$ cat config.mk
export PLATFORM = ihp-sg13g2
export DESIGN_NAME = data_mem_adapter
export DESIGN_NICKNAME = d
export VERILOG_FILES = /design/src/rtl/data_mem_adapter.sv
export SDC_FILE = /design/constraint.sdc
export NUM_CORES = 1
export LEC_CHECK = 0
export ABC_AREA = 1
export BUFFER_PORTS_ARGS = -buffer_cell sg13g2_buf_4
export CAP_MARGIN = 10
export CORE_AREA = 22 22 176 179
export DETAILED_ROUTE_END_ITERATION = 8
export DIE_AREA = 0 0 198 201
export PLACE_DENSITY = 0.82
export SETUP_SLACK_MARGIN = 0.02
export SYNTH_ARGS = -nofsm -noshare
export SYNTH_HDL_FRONTEND = slang
export SYNTH_SLANG_ARGS = --single-unit
$ cat constraint.sdc
create_clock -name clk -period 3.78 [get_ports clk]
set_clock_uncertainty 0.2 [all_clocks]
set_input_delay 0.378 -clock clk [delete_from_list [all_inputs] [get_ports clk]]
set_output_delay 0.378 -clock clk [all_outputs]
set_load 0.005 [all_outputs]
$ cat src/rtl/data_mem_adapter.sv
// ---------------------------------------------------------------------------
// data_mem_adapter
//
// Bridges the load/store unit's memory-request port to a single-port 32-bit
// synchronous data RAM with one cycle of read latency.
//  * Stores: the left-justified lane mask and data are steered to the lanes
//    selected by the byte offset and written in the accept cycle.
//  * Loads: the RAM is read in the accept cycle. The addressed bytes are
//    extracted on the following cycle, right-justified and zero-extended,
//    then queued in an in-order response FIFO that has registered outputs.
//  * Illegal or misaligned requests pulse misalign_error for one cycle. Such
//    a request never touches the RAM. A request that asks for read data
//    still gets a response, with data 0, so the requester never waits
//    forever on a tag.
//
// Bit numbering follows the LSU convention: bit 0 is the MSB, and byte lane
// 0 is bits [0:7].
//
// Ports
//   clk, rst            clock, asynchronous active-high reset
//   to_mem_*            request channel (valid/ready), tag, destination register
//   mem_address         byte address; [30:31] = byte offset
//   mem_write_en/data   left-justified store lane mask / store data
//   mem_read_en         left-justified load lane mask
//   from_mem_*          response channel (valid/ready), tag, destination register
//   mem_read_data       right-justified, zero-extended load data
//   misalign_error      one-cycle pulse when an illegal/misaligned request is accepted
//   ram_en/we/addr/wdata  RAM request (the lane enables of ram_we are bits [0:3])
//   ram_rdata           RAM read data, valid the cycle after a read strobe
// ---------------------------------------------------------------------------
module data_mem_adapter #(
  parameter int RS_ID_WIDTH = 5,
  parameter int RAM_AW      = 10,
  parameter int RESP_DEPTH  = 2
) (
  input  logic                   clk,
  input  logic                   rst,
  input  logic                   to_mem_valid,
  output logic                   to_mem_ready,
  input  logic [RS_ID_WIDTH-1:0] to_mem_rs_id,
  input  logic [4:0]             to_mem_reg_addr,
  input  logic [0:31]            mem_address,
  input  logic [0:3]             mem_write_en,
  input  logic [0:31]            mem_write_data,
  input  logic [0:3]             mem_read_en,
  output logic                   from_mem_valid,
  input  logic                   from_mem_ready,
  output logic [RS_ID_WIDTH-1:0] from_mem_rs_id,
  output logic [4:0]             from_mem_reg_addr,
  output logic [0:31]            mem_read_data,
  output logic                   misalign_error,
  output logic                   ram_en,
  output logic [0:3]             ram_we,
  output logic [RAM_AW-1:0]      ram_addr,
  output logic [0:31]            ram_wdata,
  input  logic [0:31]            ram_rdata
);

  localparam int CW = $clog2(RESP_DEPTH + 1);

  typedef struct packed {
    logic [RS_ID_WIDTH-1:0] rs_id;
    logic [4:0]             reg_addr;
    logic [0:31]            data;
  } resp_t;

  // -------------------------------------------------------------------------
  // Request decode
  // -------------------------------------------------------------------------
  function automatic logic [2:0] mask_size(input logic [0:3] m);
    case (m)
      4'b1000: return 3'd1;
      4'b1100: return 3'd2;
      4'b1111: return 3'd4;
      default: return 3'd0;
    endcase
  endfunction

  logic [1:0] req_off;
  logic [2:0] wr_size;
  logic [2:0] rd_size;
  logic [3:0] wr_end;
  logic [3:0] rd_end;
  logic       has_wr;
  logic       has_rd;
  logic       store_ok;
  logic       load_ok;
  logic       req_err;

  always_comb begin
    req_off  = mem_address[30:31];
    has_wr   = |mem_write_en;
    has_rd   = |mem_read_en;
    wr_size  = mask_size(mem_write_en);
    rd_size  = mask_size(mem_read_en);
    wr_end   = {2'b00, req_off} + {1'b0, wr_size};
    rd_end   = {2'b00, req_off} + {1'b0, rd_size};
    store_ok = has_wr && !has_rd && (wr_size != 3'd0) && (wr_end <= 4'd4);
    load_ok  = has_rd && !has_wr && (rd_size != 3'd0) && (rd_end <= 4'd4);
    req_err  = (has_wr || has_rd) && !store_ok && !load_ok;
  end

  logic rdy_q;
  logic rdy_d;
  logic accept;
  logic resp_acc;

  assign accept   = to_mem_valid && rdy_q;
  // Anything that asks for read data occupies a response slot, even when it is illegal.
  assign resp_acc = accept && has_rd;

  // The RAM request is combinational from the accepted request. It is forced
  // to zero otherwise, so the RAM pins stay quiet when the RAM is idle.
  always_comb begin
    ram_en         = accept && (store_ok || load_ok);
    ram_we         = '0;
    ram_wdata      = '0;
    ram_addr       = '0;
    misalign_error = accept && req_err;
    if (accept && store_ok) begin
      ram_we    = mem_write_en >> req_off;
      ram_wdata = mem_write_data >> {req_off, 3'b000};
    end
    if (ram_en) begin
      ram_addr = mem_address[30-RAM_AW:29];
    end
  end

  // Address bits above the RAM window do not select anything.
  logic unused_addr_hi;
  assign unused_addr_hi = ^mem_address[0:29-RAM_AW];

  // -------------------------------------------------------------------------
  // In-flight slot: one load whose RAM data returns this cycle
  // -------------------------------------------------------------------------
  logic                   infl_valid_q, infl_valid_d;
  logic                   infl_ok_q,    infl_ok_d;
  logic [1:0]             infl_off_q,   infl_off_d;
  logic [2:0]             infl_size_q,  infl_size_d;
  logic [RS_ID_WIDTH-1:0] infl_rs_id_q, infl_rs_id_d;
  logic [4:0]             infl_reg_q,   infl_reg_d;

  always_comb begin
    infl_valid_d = resp_acc;
    infl_ok_d    = load_ok;
    infl_off_d   = req_off;
    infl_size_d  = rd_size;
    infl_rs_id_d = to_mem_rs_id;
    infl_reg_d   = to_mem_reg_addr;
  end

  // Shift the addressed bytes up to lane 0, then down so that the last byte
  // lands in the low lane. Zeros fill in from both shifts.
  logic [0:31] rd_aligned;
  logic [2:0]  drop_bytes;
  resp_t       push_ent;

  always_comb begin
    rd_aligned        = ram_rdata << {infl_off_q, 3'b000};
    drop_bytes        = 3'd4 - infl_size_q;
    push_ent.rs_id    = infl_rs_id_q;
    push_ent.reg_addr = infl_reg_q;
    push_ent.data     = infl_ok_q ? (rd_aligned >> {drop_bytes, 3'b000}) : '0;
  end

  // -------------------------------------------------------------------------
  // Response FIFO: entry 0 is the head and drives the outputs directly
  // -------------------------------------------------------------------------
  resp_t         fifo_q [RESP_DEPTH];
  resp_t         fifo_d [RESP_DEPTH];
  logic [CW-1:0] cnt_q, cnt_d;
  logic [CW-1:0] wr_idx;
  logic          valid_q, valid_d;
  logic          push;
  logic          pop;
  logic [CW:0]   pend_d;

  assign push = infl_valid_q;
  assign pop  = valid_q && from_mem_ready;

  always_comb begin
    wr_idx = cnt_q - CW'(pop);
    cnt_d  = cnt_q + CW'(push) - CW'(pop);
    for (int i = 0; i < RESP_DEPTH; i++) begin
      fifo_d[i] = fifo_q[i];
      // The tail entry vacated by a pop is don't-care, so the modulo wrap is harmless.
      if (pop) begin
        fifo_d[i] = fifo_q[(i + 1) % RESP_DEPTH];
      end
      if (push && (wr_idx == CW'(i))) begin
        fifo_d[i] = push_ent;
      end
    end
    valid_d = (cnt_d != '0);
    // Pending counts both queued responses and the load in flight. Ready is
    // derived from next-state registers only, so it never depends
    // combinationally on to_mem_valid or from_mem_ready.
    pend_d = {1'b0, cnt_d} + {{CW{1'b0}}, infl_valid_d};
    rdy_d  = (int'(pend_d) < RESP_DEPTH);
  end

  always_ff @(posedge clk or posedge rst) begin
    if (rst) begin
      rdy_q        <= 1'b0;
      valid_q      <= 1'b0;
      cnt_q        <= '0;
      infl_valid_q <= 1'b0;
      infl_ok_q    <= 1'b0;
      infl_off_q   <= '0;
      infl_size_q  <= '0;
      infl_rs_id_q <= '0;
      infl_reg_q   <= '0;
      for (int i = 0; i < RESP_DEPTH; i++) begin
        fifo_q[i] <= '0;
      end
    end else begin
      rdy_q        <= rdy_d;
      valid_q      <= valid_d;
      cnt_q        <= cnt_d;
      infl_valid_q <= infl_valid_d;
      infl_ok_q    <= infl_ok_d;
      infl_off_q   <= infl_off_d;
      infl_size_q  <= infl_size_d;
      infl_rs_id_q <= infl_rs_id_d;
      infl_reg_q   <= infl_reg_d;
      for (int i = 0; i < RESP_DEPTH; i++) begin
        fifo_q[i] <= fifo_d[i];
      end
    end
  end

  assign to_mem_ready      = rdy_q;
  assign from_mem_valid    = valid_q;
  assign from_mem_rs_id    = fifo_q[0].rs_id;
  assign from_mem_reg_addr = fifo_q[0].reg_addr;
  assign mem_read_data     = fifo_q[0].data;

endmodule

$ cat ihp-sg13g2_excerpts/config.mk
# Some lines of ihp-sg13g2/config.mk
# A value set with ?= is a default, which the design's own settings replace.
export DONT_USE_CELLS += \
sg13g2_lgcp_1 \
sg13g2_sighold \
sg13g2_slgcp_1 \
sg13g2_dfrbp_2
export IO_PLACER_V ?= Metal2
export IO_PLACER_H ?= Metal3
export MIN_ROUTING_LAYER    ?= Metal2
export MAX_ROUTING_LAYER    ?= Metal5
$ cat ihp-sg13g2_excerpts/tech.lef
# Some lines of ihp-sg13g2/lef/sg13g2_tech.lef
LAYER Metal2
  TYPE ROUTING ;
  DIRECTION VERTICAL ;
  PITCH 0.48 ;
  WIDTH 0.20 ;
END Metal2
LAYER Metal3
  TYPE ROUTING ;
  DIRECTION HORIZONTAL ;
  PITCH 0.42 ;
  WIDTH 0.20 ;
END Metal3
LAYER Metal4
  TYPE ROUTING ;
  DIRECTION VERTICAL ;
  PITCH 0.48 ;
  WIDTH 0.20 ;
END Metal4
LAYER Metal5
  TYPE ROUTING ;
  DIRECTION HORIZONTAL ;
  PITCH 0.42 ;
  WIDTH 0.20 ;
END Metal5
# Some lines of ihp-sg13g2/lef/sg13g2_stdcell.lef
SITE CoreSite
  CLASS CORE ;
  SIZE 0.48 BY 3.78 ;
END CoreSite
$ cat ihp-sg13g2_excerpts/setRC.tcl
# Some lines of ihp-sg13g2/setRC.tcl
# Resistance in kohm and capacitance in pF, per um of wire. Final timing uses extracted values instead.
set_layer_rc -layer Metal2 -resistance 2.53519E-03 -capacitance 1.69121E-04
set_layer_rc -layer Metal3 -resistance 1.54329E-03 -capacitance 1.82832E-04
set_layer_rc -layer Metal4 -resistance 6.31424E-04 -capacitance 1.66454E-04
set_layer_rc -layer Metal5 -resistance 6.84051E-04 -capacitance 8.57431E-05
set_wire_rc -signal -resistance 2.07259E-03 -capacitance 1.73072E-04
set_wire_rc -clock -resistance 2.48603E-03 -capacitance 1.44812E-04
$ cat ihp-sg13g2_excerpts/cells.lib
/* Excerpt of the cell library that the flow read, with its values unchanged. It holds, for a
   selection of cell families, the type with the most total area after synthesis of run 1. Some
   cells of the worst setup path after synthesis of run 1 are included. Delay tables are given for
   some arcs of that path. Other cells, attributes and tables are omitted. */
/* ihp-sg13g2/lib/sg13g2_stdcell_typ_1p20V_25C.lib */
library (sg13g2_stdcell_typ_1p20V_25C) {
  delay_model : table_lookup;
  capacitive_load_unit (1,pf);
  leakage_power_unit : "1pW";
  time_unit : "1ns";
  voltage_unit : "1V";
  nom_temperature : 25;
  nom_voltage : 1.2;
  operating_conditions (sg13g2_stdcell_typ_1p20V_25C) {
    process : 1;
    temperature : 25;
    voltage : 1.2;
  }
  lu_table_template (TIMING_DELAY_7x7ds1) {
    variable_1 : input_net_transition;
    variable_2 : total_output_net_capacitance;
  }
  cell (sg13g2_a21oi_1) {
    area : 9.072;
    cell_leakage_power : 114.477;
    pin (Y) {
      direction : "output";
      function : "!((A1*A2)+B1)";
    }
    pin (A1) {
      direction : "input";
      capacitance : 0.00301392;
    }
    pin (A2) {
      direction : "input";
      capacitance : 0.00304949;
    }
    pin (B1) {
      direction : "input";
      capacitance : 0.00287829;
    }
  }
  cell (sg13g2_buf_1) {
    area : 7.2576;
    cell_leakage_power : 110.317;
    pin (X) {
      direction : "output";
      function : "A";
    }
    pin (A) {
      direction : "input";
      capacitance : 0.00226339;
    }
  }
  cell (sg13g2_dfrbpq_1) {
    area : 48.9888;
    cell_leakage_power : 510.516;
    pin (Q) {
      direction : "output";
      function : "IQ";
    }
    pin (CLK) {
      direction : "input";
      capacitance : 0.00276968;
    }
    pin (D) {
      direction : "input";
      capacitance : 0.00141962;
    }
    pin (RESET_B) {
      direction : "input";
      capacitance : 0.00508666;
    }
    ff (IQ,IQN) {
      clear : "RESET_B'";
      clocked_on : "CLK";
      next_state : "D";
    }
  }
  cell (sg13g2_nand2_1) {
    area : 7.2576;
    cell_leakage_power : 81.2456;
    pin (Y) {
      direction : "output";
      function : "!(A*B)";
    }
    pin (A) {
      direction : "input";
      capacitance : 0.00288593;
    }
    pin (B) {
      direction : "input";
      capacitance : 0.00297812;
    }
  }
  cell (sg13g2_nand3_1) {
    area : 9.072;
    pin (Y) {
      direction : "output";
      function : "!(A*B*C)";
      timing () {
        related_pin : "B";
        timing_sense : negative_unate;
        timing_type : combinational;
        cell_fall (TIMING_DELAY_7x7ds1) {
          index_1 ("0.0186, 0.0966, 0.174, 0.3294, 0.6408, 1.263, 2.5074");
          index_2 ("0.001, 0.0234, 0.039, 0.0648, 0.108, 0.18, 0.3");
          values ( \
            "0.0533148, 0.188643, 0.281644, 0.435409, 0.692412, 1.12095, 1.83511", \
            "0.0793009, 0.223065, 0.316535, 0.470481, 0.727995, 1.15692, 1.87092", \
            "0.0964369, 0.254611, 0.349713, 0.504202, 0.761771, 1.19054, 1.9057", \
            "0.119542, 0.308527, 0.411013, 0.569884, 0.82877, 1.25777, 1.97299", \
            "0.151558, 0.395689, 0.514605, 0.689952, 0.960926, 1.39386, 2.10871", \
            "0.19783, 0.52577, 0.675432, 0.886294, 1.19177, 1.65365, 2.38264", \
            "0.268195, 0.709684, 0.911292, 1.18024, 1.55747, 2.09096, 2.88425" \
          );
        }
      }
    }
    pin (A) {
      direction : "input";
      capacitance : 0.00287977;
    }
    pin (B) {
      direction : "input";
      capacitance : 0.00300949;
    }
    pin (C) {
      direction : "input";
      capacitance : 0.00297917;
    }
  }
  cell (sg13g2_nor2_1) {
    area : 7.2576;
    cell_leakage_power : 82.9235;
    pin (Y) {
      direction : "output";
      function : "!(A+B)";
      timing () {
        related_pin : "A";
        timing_sense : negative_unate;
        timing_type : combinational;
        cell_rise (TIMING_DELAY_7x7ds1) {
          index_1 ("0.0186, 0.0966, 0.174, 0.3294, 0.6408, 1.263, 2.5074");
          index_2 ("0.001, 0.0234, 0.039, 0.0648, 0.108, 0.18, 0.3");
          values ( \
            "0.0419479, 0.172917, 0.262696, 0.410879, 0.65908, 1.07259, 1.76256", \
            "0.0656106, 0.20404, 0.294121, 0.442904, 0.691418, 1.10509, 1.79543", \
            "0.078468, 0.231196, 0.322426, 0.471306, 0.720053, 1.13415, 1.82326", \
            "0.0942048, 0.278964, 0.376611, 0.528871, 0.778382, 1.19248, 1.88214", \
            "0.113173, 0.354733, 0.468592, 0.635964, 0.89528, 1.31255, 2.0027", \
            "0.138483, 0.462657, 0.607311, 0.806095, 1.09842, 1.54006, 2.23976", \
            "0.171975, 0.607649, 0.801928, 1.06065, 1.41535, 1.92632, 2.68189" \
          );
        }
      }
    }
    pin (A) {
      direction : "input";
      capacitance : 0.00304068;
    }
    pin (B) {
      direction : "input";
      capacitance : 0.00291906;
    }
  }
}
* Yosys cells after proc, flatten, opt, wreduce, memory -nomap -nowiden
Cells that the tools add are included.
** Operators by class
- Add/sub/neg operators :: 7
- Order comparisons :: 3
- Equal/unequal tests :: 7
- Shift-type cells :: 4
- Multiplexer cells :: 10
- Reductions and logical operators :: 30
** Operators by type and width (count)
- two-way mux 42 bit :: 4
- two-way mux 32 bit :: 2
- left shift 32 x 5 -> 32 bit :: 1
- >> shifter 32 x 5 -> 32 bit :: 1
- >> shifter 32 x 6 -> 32 bit :: 1
- == test 4 bit, second input constant :: 6
- case mux 3 bit (3 select lines) :: 2
- logical AND 1 bit :: 16
- two-way mux 10 bit :: 1
- adder 2 x 3 -> 4 bit :: 2
- less-or-equal comparator 4 x 3 -> 1 bit, second input constant :: 2
- OR reduction 4 bit :: 2
- nonzero test 2 bit :: 3
- nonzero test 3 bit :: 2
- zero test 1 bit :: 4
- two-way mux 4 bit :: 1
- >> shifter 4 x 2 -> 4 bit :: 1
- subtractor 2 x 1 -> 2 bit :: 2
- adder 2 x 1 -> 3 bit :: 1
- less-than comparator 3 x 2 -> 1 bit, second input constant :: 1
- subtractor 3 bit, first input constant :: 1
- adder 2 x 1 -> 2 bit :: 1
- == test 2 x 1 -> 1 bit, second input constant :: 1
- zero test 2 bit :: 1
- logical OR 1 bit :: 2
** Storage, ports and cells
- Flip-flop bits (word level) :: 105
- Input port bits :: 118
- Output and inout bits :: 92
- Word-level logic and storage cells :: 76

* Depth between registers and ports, before layout
Gate-level depths: netlist of run 1.
- Depth in word-level cells :: 9
- Depth in mapped cells :: 12
- Mapped depth without buffers :: 11

* Worst setup path before layout of run 1
OpenSTA, ideal clock, no wires.
- Path kind :: input to output
- From :: in mem_address[31] (netlist bit)
- To :: out ram_we[3] (netlist bit)
- Arrival time :: 1.161 ns
- Data required time :: 3.202 ns
- Setup slack :: 2.041 ns
- Stages on the path :: 10
- Buffers on the path :: 3
- Cells stage by stage :: buf_2 > nor2_1 > nand3_1 > nand2_1 > nand3_1 > buf_2 > nor2_1 > nand2_1 > buf_4 > o21ai_1
** On the way
- Cells in the longest elaborated chain, start to end :: 5
- Elaborated cells on any way between the ends :: 6
- Those cells by class :: add/sub: 1; order compare: 1; shift: 1; mux: 1; reduce/logical: 2
** Ends and longest elaborated chain
- start, declared :: RTL line 42 : input logic [0:31] mem_address,
- adder 2 x 3 -> 4 bit :: RTL line 96 : wr_end = {2'b00, req_off} + {1'b0, wr_size};
- less-or-equal comparator 4 x 3 -> 1 bit :: RTL line 98 : store_ok = has_wr && !has_rd && (wr_size != 3'd0) && (wr_end <= 4'd4);
- logical AND 1 bit :: RTL line 98
- logical AND 1 bit :: RTL line 120 : if (accept && store_ok) begin
- two-way mux 4 bit (*) :: RTL line 120
- end, declared :: RTL line 53 : output logic [0:3] ram_we,
Mark *: on every way between the ends. The rest lies on a longest branch, timed or not.

* Worst setup path in the final report of run 1
- From :: in mem_read_en[1] (netlist bit)
- To :: out ram_wdata[0] (netlist bit)
** On the way
- Cells in the longest elaborated chain, start to end :: 7
** Ends and longest elaborated chain
- start, declared :: RTL line 45 : input logic [0:3] mem_read_en,
- OR reduction 4 bit :: RTL line 93 : has_rd = |mem_read_en;
- zero test 1 bit :: RTL line 98
- logical AND 1 bit (3 in series) :: RTL line 98
- logical AND 1 bit :: RTL line 120
- two-way mux 32 bit :: RTL line 120
- end, declared :: RTL line 55 : output logic [0:31] ram_wdata,
No other way between the ends.

* The excerpt's cells in the synthesized netlist of run 1
** Cells by type
- dfrbpq_1 :: count 105, area 5143.8 um2
- nand2_1 :: count 237, area 1720.1 um2
- nand3_1 :: count 177, area 1605.7 um2
- a21oi_1 :: count 81, area 734.8 um2
- nor2_1 :: count 85, area 616.9 um2
- buf_1 :: count 77, area 558.8 um2
- types not in the excerpt (19) :: count 259, area 2360.0 um2
- all cells :: count 1021, area 12740.2 um2

* Slew, load and delay along the worst setup path after synthesis of run 1
OpenSTA, ideal clock, no wires.
** Start of the path
- Path kind :: input to output
- Input arrival :: 0.3780 ns
** Arcs
- buf_2 :: arc A to X, edges fall to fall, slew at the input 0.0000 ns, fanout 6, load capacitance 0.0155 pF, arc delay 0.0718 ns, arrival at the output 0.4498 ns
- nor2_1 :: arc A to Y, edges fall to rise, slew at the input 0.0362 ns, fanout 2, load capacitance 0.0061 pF, arc delay 0.0773 ns, arrival at the output 0.5270 ns
- nand3_1 :: arc B to Y, edges rise to fall, slew at the input 0.0695 ns, fanout 1, load capacitance 0.0029 pF, arc delay 0.0820 ns, arrival at the output 0.6090 ns
- nand2_1 :: arc B to Y, edges fall to rise, slew at the input 0.0612 ns, fanout 2, load capacitance 0.0058 pF, arc delay 0.0564 ns, arrival at the output 0.6654 ns
- nand3_1 :: arc A to Y, edges rise to fall, slew at the input 0.0450 ns, fanout 1, load capacitance 0.0026 pF, arc delay 0.0624 ns, arrival at the output 0.7278 ns
- buf_2 :: arc A to X, edges fall to fall, slew at the input 0.0510 ns, fanout 10, load capacitance 0.0268 pF, arc delay 0.1111 ns, arrival at the output 0.8390 ns
- nor2_1 :: arc B to Y, edges fall to rise, slew at the input 0.0538 ns, fanout 2, load capacitance 0.0058 pF, arc delay 0.0756 ns, arrival at the output 0.9146 ns
- nand2_1 :: arc A to Y, edges rise to fall, slew at the input 0.0724 ns, fanout 1, load capacitance 0.0036 pF, arc delay 0.0580 ns, arrival at the output 0.9726 ns
- buf_4 :: arc A to X, edges fall to fall, slew at the input 0.0457 ns, fanout 10, load capacitance 0.0287 pF, arc delay 0.0948 ns, arrival at the output 1.0674 ns
- o21ai_1 :: arc A2 to Y, edges fall to rise, slew at the input 0.0373 ns, fanout 1, load capacitance 0.0050 pF, arc delay 0.0940 ns, arrival at the output 1.1614 ns
** At the end point
- Arrival time :: 1.1614 ns
- Data required time :: 3.2020 ns
- Setup slack :: 2.0406 ns

==> summary.txt, run 1 <==
outcome - complete, but fails checks
failing checks - max-fanout violations
commonest cells in the netlist - 237 x nand2_1, 177 x nand3_1, 105 x dfrbpq_1
slew at the pin closest to its max-slew limit - 0.3647 ns
Yosys reg bits - 105
Critical Path Start - mem_read_en[1]
pwr/cell area - 251.1 nW/um^2
Worst VDD drop - 0.01067 V
CTS Buf Count - 17
Util after Layout - 68.35%
Max H-tree Level - 4
Arrival @ worst endpoint - 1.67 ns
Mapped Nets - 1,139
clk root buf - buf_8
Layout area overhead - 27.71%
sequential area share after synthesis - 40.37%
critical-path maximum fanout - 8
CP Launch Type - input pin
TritonCTS clock tree - done
grt ovf - 0
total length of routed wires - 32.48 mm
Lkg Pwr - 0.5910 uW
CP Capture Type - output port
Die Wd - 198 um
Max Transition Viols Final - 0
vias per cell - 6.030
Worst-Skew Late Latency - 0.30 ns
post-synthesis average cell area - 12.48 sq um
YS warnings - 1
Pre-Repair DR Iteration Count - 5
Die ar. - 39,800 sq um
most common cell in the netlist - nand2_1
Reg2Reg Depth - 10
final setup vio count - 0
Tap Cells - 0
gpl congestion - 0.6548
Max Clock Freq - 0.4448 GHz
RSZ-0062 raised after global routing - no
Setup WS pre-CTS - 1.547 ns
HP Class - in -> reg
GRT Overall Usage - 10.94%
number of global-route vias before repair - 7,282
Fin Setup TNS - 0 ns
Clock transition at path regs - 0.03 ns
wl on Metal2 - 17.10 mm
CTS sink count - 105
crit path kind - in -> out
ant diodes - 0
first-pass GRT wire length - 49.99 mm
initial antenna violation count - 0
final worst slack - 1.532 ns
WL Metal4 - 1.365 mm
main flop type after synthesis - dfrbpq_1
Post-DP HPWL - 26.58 mm
reg-to-reg critical path endpoint - from_mem_rs_id[2]
ranking of synthesized cells by area - dfrbpq_1 40%, nand2_1 14%, nand3_1 13%, a21oi_1 5.8%, nor2_1 4.8%
Final ANT Viol Nets - 0
Die Y - 201 um
worst reg2reg startpoint - from_mem_valid
post-synth top area share - 40.37%
post-synth cell types - 25
core area - 23,800 sq um
WL per Instance - 26.20 um
num rows - 41
vias post-DR - 7,477
number of max-fanout violations in the final report - 1
r2r setup slk - 1.72 ns
I/O Pins - 210
hold path cells - 2
Power Total - 4086 uW
largest area contributor in the netlist - dfrbpq_1
Bufs on Longest Clock Path - 2
final worst-path cycle share - 59.47%
Critical Path RT - 3.20 ns
Post-CTS Setup Bufs - 0
Fin. Hold Viols - 0
Metal3 WL post-DR - 14.02 mm
max cap viols - 0
crit path capture - ram_wdata[0]
drt drc - 0
Initial Utilization - 53.52%
crit path time final - 2.248 ns
Max-slew headroom - 85.46%
initial DRC count - 446
Post-Syn Instances - 1,021
number of nets in the layout - 1,353
port bufs - 189
post_cts resized - 0
largest net degree at the start of global routing - 17
post-synthesis cell area - 12,740 sq um
share of cells above drive strength 1 - 17.34%
==> sequential cells by signal, indices dropped and copies added, names as in the netlist <==
register           count
fifo_q                42
cnt_q                  2
from_mem_reg_addr      5
infl_ok_q              1
to_mem_ready           1
from_mem_rs_id         5
from_mem_valid         1
infl_off_q             2
infl_rs_id_q           5
infl_size_q            3
infl_valid_q           1
mem_read_data         32
infl_reg_q             5
==> metrics by stage <==
step	cell area (sq um)	hold WS (ns)	cells
2_1_floorplan	12740	0.07060	1021
3_3_place_gp	15320	0.08300	1206
3_5_place_dp	15320	0.08789	1206
4_1_cts	16270	0.02612	1240
5_1_grt	16270	0.02418	1240
6_report	16270	0.02744	1240
==> what timing repair did <==
| action | CTS | global route |
|---|---|---|
| hold endpoints to repair | 10 | 0 |
| setup endpoints to repair | 0 | 0 |
| hold buffers | 10 | 0 |
==> cell families after synthesis <==
kind of cell	count (synthesis)	share of synthesized area (%)
and+or+nand+nor	607	38.85
buffers and inverters	172	10.07
AOI/OAI and AO/OA	133	10.25
DFF	105	40.37
xor gates and xnor gates	4	0.4557
==> per-layer routing <==
metal / GRT usage, % / part of all wire, % / vias to the layer above
Metal1: - / - / 3823
Metal2: 28.37 / 53 / 3405
Metal3: 16.60 / 43 / 249
Metal4: 0.2966 / 4.2 / 0
Metal5: 0 / 0 / -
==> how the worst min path moves through the flow <==
stage | start | to
after CTS | mem_read_en[1] | infl_size_q[0]
after detailed placement | fifo_q[1] | fifo_q[1]
final | mem_read_en[1] | infl_size_q[0]
after floorplan | fifo_q[1] | fifo_q[1]
after global routing | mem_read_en[1] | infl_size_q[0]
after global placement | fifo_q[3] | fifo_q[3]
==> cells in the final DEF (no fill, tap or decap), drive strengths merged <==
cell type    instances
a21o                 3
a21oi               81
a221oi              12
a22oi               13
and2                 8
and3                 3
buf                316
dfrbpq             105
dlygate4sd3         10
inv                 65
nand2              240
nand2b              37
nand3              177
nand4                3
nor2                88
nor2b               39
nor3                11
o21ai               24
or2                  1
xnor2                4
==> cell type report <==
type                            instances  area [sq um]
Fill cell                            1177          7533
Timing Repair Buffer                  309          3705
Sequential cell                       105          5144
Inverter                               58         321.1
Multi-Input combinational cell        744          6314
Clock inverter                          7         38.10
Clock buffer                           17         749.3
==> critical path: stages <==
cell and delay, ns:
buf_4 0.06, inv_1 0.06, nand3_1 0.14, nor2_1 0.11, nand3_1 0.30, nor2_1 0.14, nand2_1 0.12, buf_1 0.17
nor2_1 0.09, buf_4 0.11
==> power by group <==
group	switching (uW)	internal (uW)	total, uW
clock	317	639	956
combinational	547	492	1040
sequential	126	1960	2090
total	990	3100	4090
(Power assumes the default switching activity.)
==> run 2, diff against run 1 <==
--- a/config.mk
+++ b/config.mk
@@ -8,10 +8,10 @@
 export ABC_AREA = 1
 export BUFFER_PORTS_ARGS = -buffer_cell sg13g2_buf_4
 export CAP_MARGIN = 10
-export CORE_AREA = 22 22 176 179
+export CORE_AREA = 22 22 185 188
 export DETAILED_ROUTE_END_ITERATION = 8
-export DIE_AREA = 0 0 198 201
-export PLACE_DENSITY = 0.82
+export DIE_AREA = 0 0 207 210
+export PLACE_DENSITY = 0.77
 export SETUP_SLACK_MARGIN = 0.02
 export SYNTH_ARGS = -nofsm -noshare
 export SYNTH_HDL_FRONTEND = slang
==> constraint.sdc (replaced) <==
create_clock -name clk -period 2 [get_ports clk]
set_clock_uncertainty 0.2 [all_clocks]
set_input_delay 0.2 -clock clk [delete_from_list [all_inputs] [get_ports clk]]
set_output_delay 0.2 -clock clk [all_outputs]
set_load 0.005 [all_outputs]
==> run 2 against run 1 <==
  * Clock-buffer cell count unchanged
  * Worst setup slack got worse by 1.4 ns
  * The run still ends with max-fanout violations unresolved
  * Flip-flop and latch count unchanged
  * Critical path type unchanged
  * Sequential share of layout area decreased by 0.44 points
  * Sequential power increased by 89%
  * Register-to-register slack got worse by 1.5 ns
  * Critical path depth decreased by 2
  * Design area increased by 1.4%
  * Combinational power increased by 89%
  * First-iteration DRC count decreased by 16%
==> summary.txt, run 2 (same netlist as run 1, synthesis figures left out) <==
outcome - complete, but fails checks
failing checks - max-fanout violations
Die Y - 210 um (+4.5%)
num rows - 43 (+4.9%)
Finished Layout Cells - 1,260 (+1.6%)
share of cells above drive strength 1 - 17.54% (+0.20 points)
reg-to-reg critical path endpoint - mem_read_data[5]
Post-DP HPWL - 27.13 mm (+2.1%)
hold path start - mem_read_en[3]
number of global-route vias before repair - 7,568 (+3.9%)
Critical Path Start - mem_address[30]
max reg flops - 42 (unchanged)
Max-slew headroom - 90.39% (+4.9 points)
RSZ-0062 raised after global routing - yes
Lkg Pwr - 0.7365 uW (+25%)
port bufs - 189 (unchanged)
wl on Metal2 - 16.89 mm (-1.2%)
Design Area, Final - 16,500 sq um (+1.4%)
crit path capture - ram_wdata[23]
number of max-fanout violations in the final report - 1 (unchanged)
placed insts - 1,217 (+0.91%)
ant diodes - 0 (unchanged)
Max H-tree Level - 4 (unchanged)
drt drc - 0 (unchanged)
Arrival @ worst endpoint - 1.49 ns (-0.18 ns)
initial DRC count - 375 (-16%)
CP Capture Type - output port
Util after Layout - 62.39% (-6.0 points)
first-pass GRT wire length - 50.83 mm (+1.7%)
pwr/cell area - 468.6 nW/um^2 (+87%)
vias post-DR - 7,486 (+0.12%)
critical-path maximum fanout - 7 (-1)
final worst-path cycle share - 94.29%
Layout area overhead - 29.51%
crit path kind - in -> out
largest net degree at the start of global routing - 17 (unchanged)
worst reg2reg startpoint - from_mem_valid
Worst VDD drop - 0.005357 V (-50%)
Metal3 WL post-DR - 14.75 mm (+5.2%)
commonest non-fill, non-tap cell in the layout - nand2_1
HP Class - in -> reg
Power Total - 7732 uW (+89%)
placed cell areas - 15,410 sq um (+0.59%)
most frequent cells in the layout - 237 x nand2_1, 189 x buf_4, 177 x nand3_1
Biggest register - fifo_q
Fin Setup TNS - 0 ns (unchanged)
Critical Path RT - 1.60 ns (-1.60 ns)
r2r setup slk - 0.27 ns (-1.45 ns)
Bufs on Longest Clock Path - 2 (unchanged)
core area - 26,450 sq um (+11%)
max cap viols - 0 (unchanged)
Die Wd - 207 um (+4.5%)
CP Launch Type - input pin
TritonCTS clock tree - done
CTS sink count - 105 (unchanged)
Pre-Repair DR Iteration Count - 5 (unchanged)
Worst-Skew Late Latency - 0.30 ns (about the same)
Max Transition Viols Final - 0 (unchanged)
Initial Utilization - 48.17% (-5.3 points)
I/O Pins - 210 (unchanged)
WL Metal4 - 1.174 mm (-14%)
Die ar. - 43,470 sq um (+9.2%)
Final ANT Viol Nets - 0 (unchanged)
grt ovf - 0 (unchanged)
Max Clock Freq - 0.5303 GHz
vias per cell - 5.941 (-1.5%)
final setup vio count - 0 (unchanged)
number of nets in the layout - 1,373 (+1.5%)
initial antenna violation count - 0 (unchanged)
crit path time final - 1.886 ns
clk root buf - buf_8
Fin. Hold Viols - 0 (unchanged)
total length of routed wires - 32.86 mm (+1.2%)
WL per Instance - 26.08 um (-0.45%)
CTS Buf Count - 17 (unchanged)
Clock transition at path regs - 0.03 ns (about the same)
slew at the pin closest to its max-slew limit - 0.2409 ns (-0.1238 ns)
Reg2Reg Depth - 10 (unchanged)
gpl congestion - 0.6651 (+1.6%)
Tap Cells - 0 (unchanged)
GRT Overall Usage - 10.08% (-0.86 points)
run 2: cell count changes in the layout (fill, tap and decap cells not counted):
cell | before | now
inv_2 | 3 | 4
buf_1 | 110 | 117
inv_1 | 62 | 61
dlygate4sd3_1 | 10 | 18
buf_2 | 0 | 5
run 2: area by class of cell:
| class | count | area [sq um] |
|---|---|---|
| flip-flops and latches | 105 | 5144 |
| clock inverters | 7 | 38.10 |
| repair buffers | 329 | 3932 |
| clock buffers | 17 | 749.3 |
| multi-input cells | 744 | 6314 |
| inverters | 58 | 323.0 |
| fillers | 1416 | 9948 |
run 2: how the worst min path moves through the flow:
stage                     cells after the start       endpoint  slack, ns
final                                         4   infl_valid_q       0.05
after global routing                          4   infl_valid_q       0.06
after CTS                                     6      infl_ok_q       0.03
after detailed placement                      2      fifo_q[4]       0.09
after global placement                        2      fifo_q[4]       0.09
after floorplan                               0  infl_off_q[0]       0.03
run 2: routing by layer:
| metal | vias up | global-route usage, % | part of all wire (%) |
|---|---|---|---|
| Metal1 | 3856 | - | - |
| Metal3 | 205 | 16.07 | 45 |
| Metal2 | 3418 | 25.01 | 51 |
| Metal4 | 7 | 0.1303 | 3.6 |
| Metal5 | - | 0 | 0.13 |
run 2: power by group:
part           switching [uW]  total, uW  internal (uW)
sequential                232       3940           3710
combinational            1020       1970            951
clock                     607       1820           1210
run 2: what timing repair did:
| item | 4_1_cts | 5_1_grt |
|---|---|---|
| setup buffers | 0 | 1 |
| endpoints found under the setup margin | 0 | 14 |
| gates resized for setup | 0 | 0 |
| hold buffers | 18 | 0 |
| hold endpoints to repair | 18 | 0 |
run 2: per-stage QoR:
stage	hold WS [ns]	setup WS, ns
3_3_place_gp	0.08591	0.2878
4_1_cts	0.02671	0.07433
3_5_place_dp	0.08651	0.2230
6_report	0.04657	0.1142
5_1_grt	0.06327	0.01467
2_1_floorplan	0.03223	0.4733
run 2: worst max-delay path: stages:
cell           delay, ns
buf_4               0.08
dlygate4sd3_1       0.36
buf_1               0.14
buf_1               0.18
buf_1               0.18
nand3_1             0.11
a21oi_1             0.11
buf_4               0.12
==> run 3, diff against run 2 <==
--- a/config.mk
+++ b/config.mk
@@ -12,6 +12,7 @@
 export DETAILED_ROUTE_END_ITERATION = 8
 export DIE_AREA = 0 0 207 210
 export PLACE_DENSITY = 0.77
+export RECOVER_POWER = 100
 export SETUP_SLACK_MARGIN = 0.02
 export SYNTH_ARGS = -nofsm -noshare
 export SYNTH_HDL_FRONTEND = slang
==> run 3 against run 2 <==
  * The run still ends with max-fanout violations unresolved
  * Utilization down 0.34 points
  * Flip-flop and latch count unchanged
  * Sequential power about the same
  * Critical path depth unchanged
  * Total power down 1.1%
  * Clock power about the same
  * Clock-buffer cell count unchanged
  * Non-clock buffer count unchanged
  * Combinational power down 3%
  * Final cell count unchanged
  * Design area down 0.54%
  * Critical path type unchanged
==> summary.txt, run 3 (same netlist as run 1, synthesis figures left out) <==
WL per Instance - 26.26 um (+0.69%)
Fin Hold WS - 0.04132 ns (-0.005249 ns)
crit path time final - 1.874 ns (-0.01159 ns)
port bufs - 189 (unchanged)
GRT Overall Usage - 10.08% (unchanged)
initial antenna violation count - 0 (unchanged)
Fin. Hold Viols - 0 (unchanged)
grt ovf - 0 (unchanged)
clk root buf - buf_8
critical-path maximum fanout - 7 (unchanged)
Bufs on Longest Clock Path - 2 (unchanged)
outcome - complete, but fails checks
clock power share - 23.8% (+0.3 points)
Die Y - 210 um (unchanged)
max reg flops - 42 (unchanged)
CTS Buf Count - 17 (unchanged)
pwr/cell area - 465.8 nW/um^2 (-0.59%)
number of max-fanout violations in the final report - 1 (unchanged)
max cap viols - 0 (unchanged)
Pre-Repair DR Iteration Count - 4 (-1)
Worst-Skew Late Latency - 0.30 ns (about the same)
Switching Fraction - 24.02% (-0.039 points)
drt drc - 0 (unchanged)
Initial Utilization - 48.17% (unchanged)
Pint - 5808 uW (-1.1%)
CP Launch Type - input pin
TritonCTS clock tree - done
Max Clock Freq - 0.5336 GHz (+0.62%)
Post-DP HPWL - 27.13 mm (unchanged)
Die ar. - 43,470 sq um (unchanged)
Clock transition at path regs - 0.03 ns (about the same)
combinational power share - 24.9% (-0.6 points)
Final ANT Viol Nets - 0 (unchanged)
Net Switching - 1836 uW (-1.3%)
gpl congestion - 0.6651 (unchanged)
vias post-DR - 7,519 (+0.44%)
I/O Pins - 210 (unchanged)
Reg power frac - 51.3% (+0.3 points)
final worst-path cycle share - 93.71% (-0.58 points)
CTS sink count - 105 (unchanged)
share of cells above drive strength 1 - 10.00% (-7.5 points)
first-pass GRT wire length - 50.83 mm (unchanged)
Max H-tree Level - 4 (unchanged)
number of global-route vias before repair - 7,568 (unchanged)
vias per cell - 5.967 (+0.44%)
Power Total - 7644 uW (-1.1%)
commonest non-fill, non-tap cell in the layout - nand2_1
Tap Cells - 0 (unchanged)
ant diodes - 0 (unchanged)
total length of routed wires - 33.09 mm (+0.69%)
Biggest register - fifo_q
Worst VDD drop - 0.005337 V (-0.38%)
crit path kind - in -> out
largest net degree at the start of global routing - 17 (unchanged)
core area - 26,450 sq um (unchanged)
number of nets in the layout - 1,373 (unchanged)
final setup vio count - 0 (unchanged)
Lkg Pwr - 0.7250 uW (-1.6%)
Arrival @ worst endpoint - 1.47 ns (-0.02 ns)
Max-slew headroom - 90.43% (about the same)
Critical Path RT - 1.60 ns (about the same)
HP Class - in -> reg
CP Capture Type - output port
most frequent cells in the layout - 239 x nand2_1, 177 x nand3_1, 128 x buf_1
initial DRC count - 430 (+15%)
slew at the pin closest to its max-slew limit - 0.2400 ns (-0.0008211 ns)
Layout area overhead - 28.81%
failing checks - max-fanout violations
num rows - 43 (unchanged)
Fin Setup TNS - 0 ns (unchanged)
RSZ-0062 raised after global routing - yes
fillers - 1,426 (+0.71%)
Max Transition Viols Final - 0 (unchanged)
Die Wd - 207 um (unchanged)
run 3: changes by cell type in the layout (fill, tap and decap cells not counted), moves of 2 or more:
| cell | change |
|---|---|
| buf_4 | -89 |
| nand2_2 | -2 |
| dlygate4sd2_1 | +58 |
| nand2_1 | +2 |
| buf_1 | +11 |
| inv_2 | -2 |
| dlygate4sd1_1 | +21 |
| inv_1 | +2 |
run 3: power by group through the flow:
stage                     combinational (uW)  sequential, uW  clock (uW)
after floorplan                         1250            3880           0
after global placement                  1890            3960           0
after detailed placement                1940            3970           0
after CTS                               1980            3950        1840
after global routing                    2130            3960        1920
final                                   1910            3920        1820
run 3: worst paths after layout:
check / cells past startpoint / startpoint / slack (ns) / to
max: 8 / mem_address[30] / 0.13 / ram_wdata[23]
min: 4 / mem_read_en[3] / 0.04 / infl_valid_q
max reg2reg: 10 / from_mem_valid / 0.16 / fifo_q[13]
min reg2reg: 2 / fifo_q[4] / 0.10 / fifo_q[4]
max in group asynchronous: 5 / rst / 0.50 / infl_rs_id_q[3]
min in group asynchronous: 3 / rst / 0.57 / mem_read_data[13]
run 3: timing repair:
action,CTS,global route
hold buffers,18,0
resized for setup,0,0
setup buffers,0,1
hold endpoints to repair,18,0
endpoints found under the setup margin,0,14
run 3: through the flow:
stage | worst slack (ns) | area (sq um) | utilization [%] | instances
final | 0.1258 | 16410 | 62.05 | 1260
after floorplan | 0.4733 | 12740 | - | 1021
after detailed placement | 0.2230 | 15410 | 58.27 | 1217
after global placement | 0.2878 | 15410 | 58.27 | 1217
after CTS | 0.07433 | 16490 | 62.36 | 1259
after global routing | 0.008773 | 16410 | 62.05 | 1260
run 3: layout make-up:
type | instances | area, sq um | area share (%)
multi-input cells | 744 | 6303 | 38.41
inverters | 58 | 319.3 | 1.946
clock buffers | 17 | 749.3 | 4.566
repair buffers | 329 | 3857 | 23.50
flip-flops and latches | 105 | 5144 | 31.34
clock inverters | 7 | 38.10 | 0.2322
run 3: critical path: stages:
cell and delay [ns]:
buf_4 0.08, dlygate4sd3_1 0.36, buf_1 0.14, buf_1 0.18, buf_1 0.18, nand3_1 0.11, a21oi_1 0.11, buf_4 0.12
run 3: layer usage:
metal	global-route usage, %	routed length [um]
Metal4	0.1303	1243
Metal2	25.01	16920
Metal5	0	15
Metal3	16.07	14910
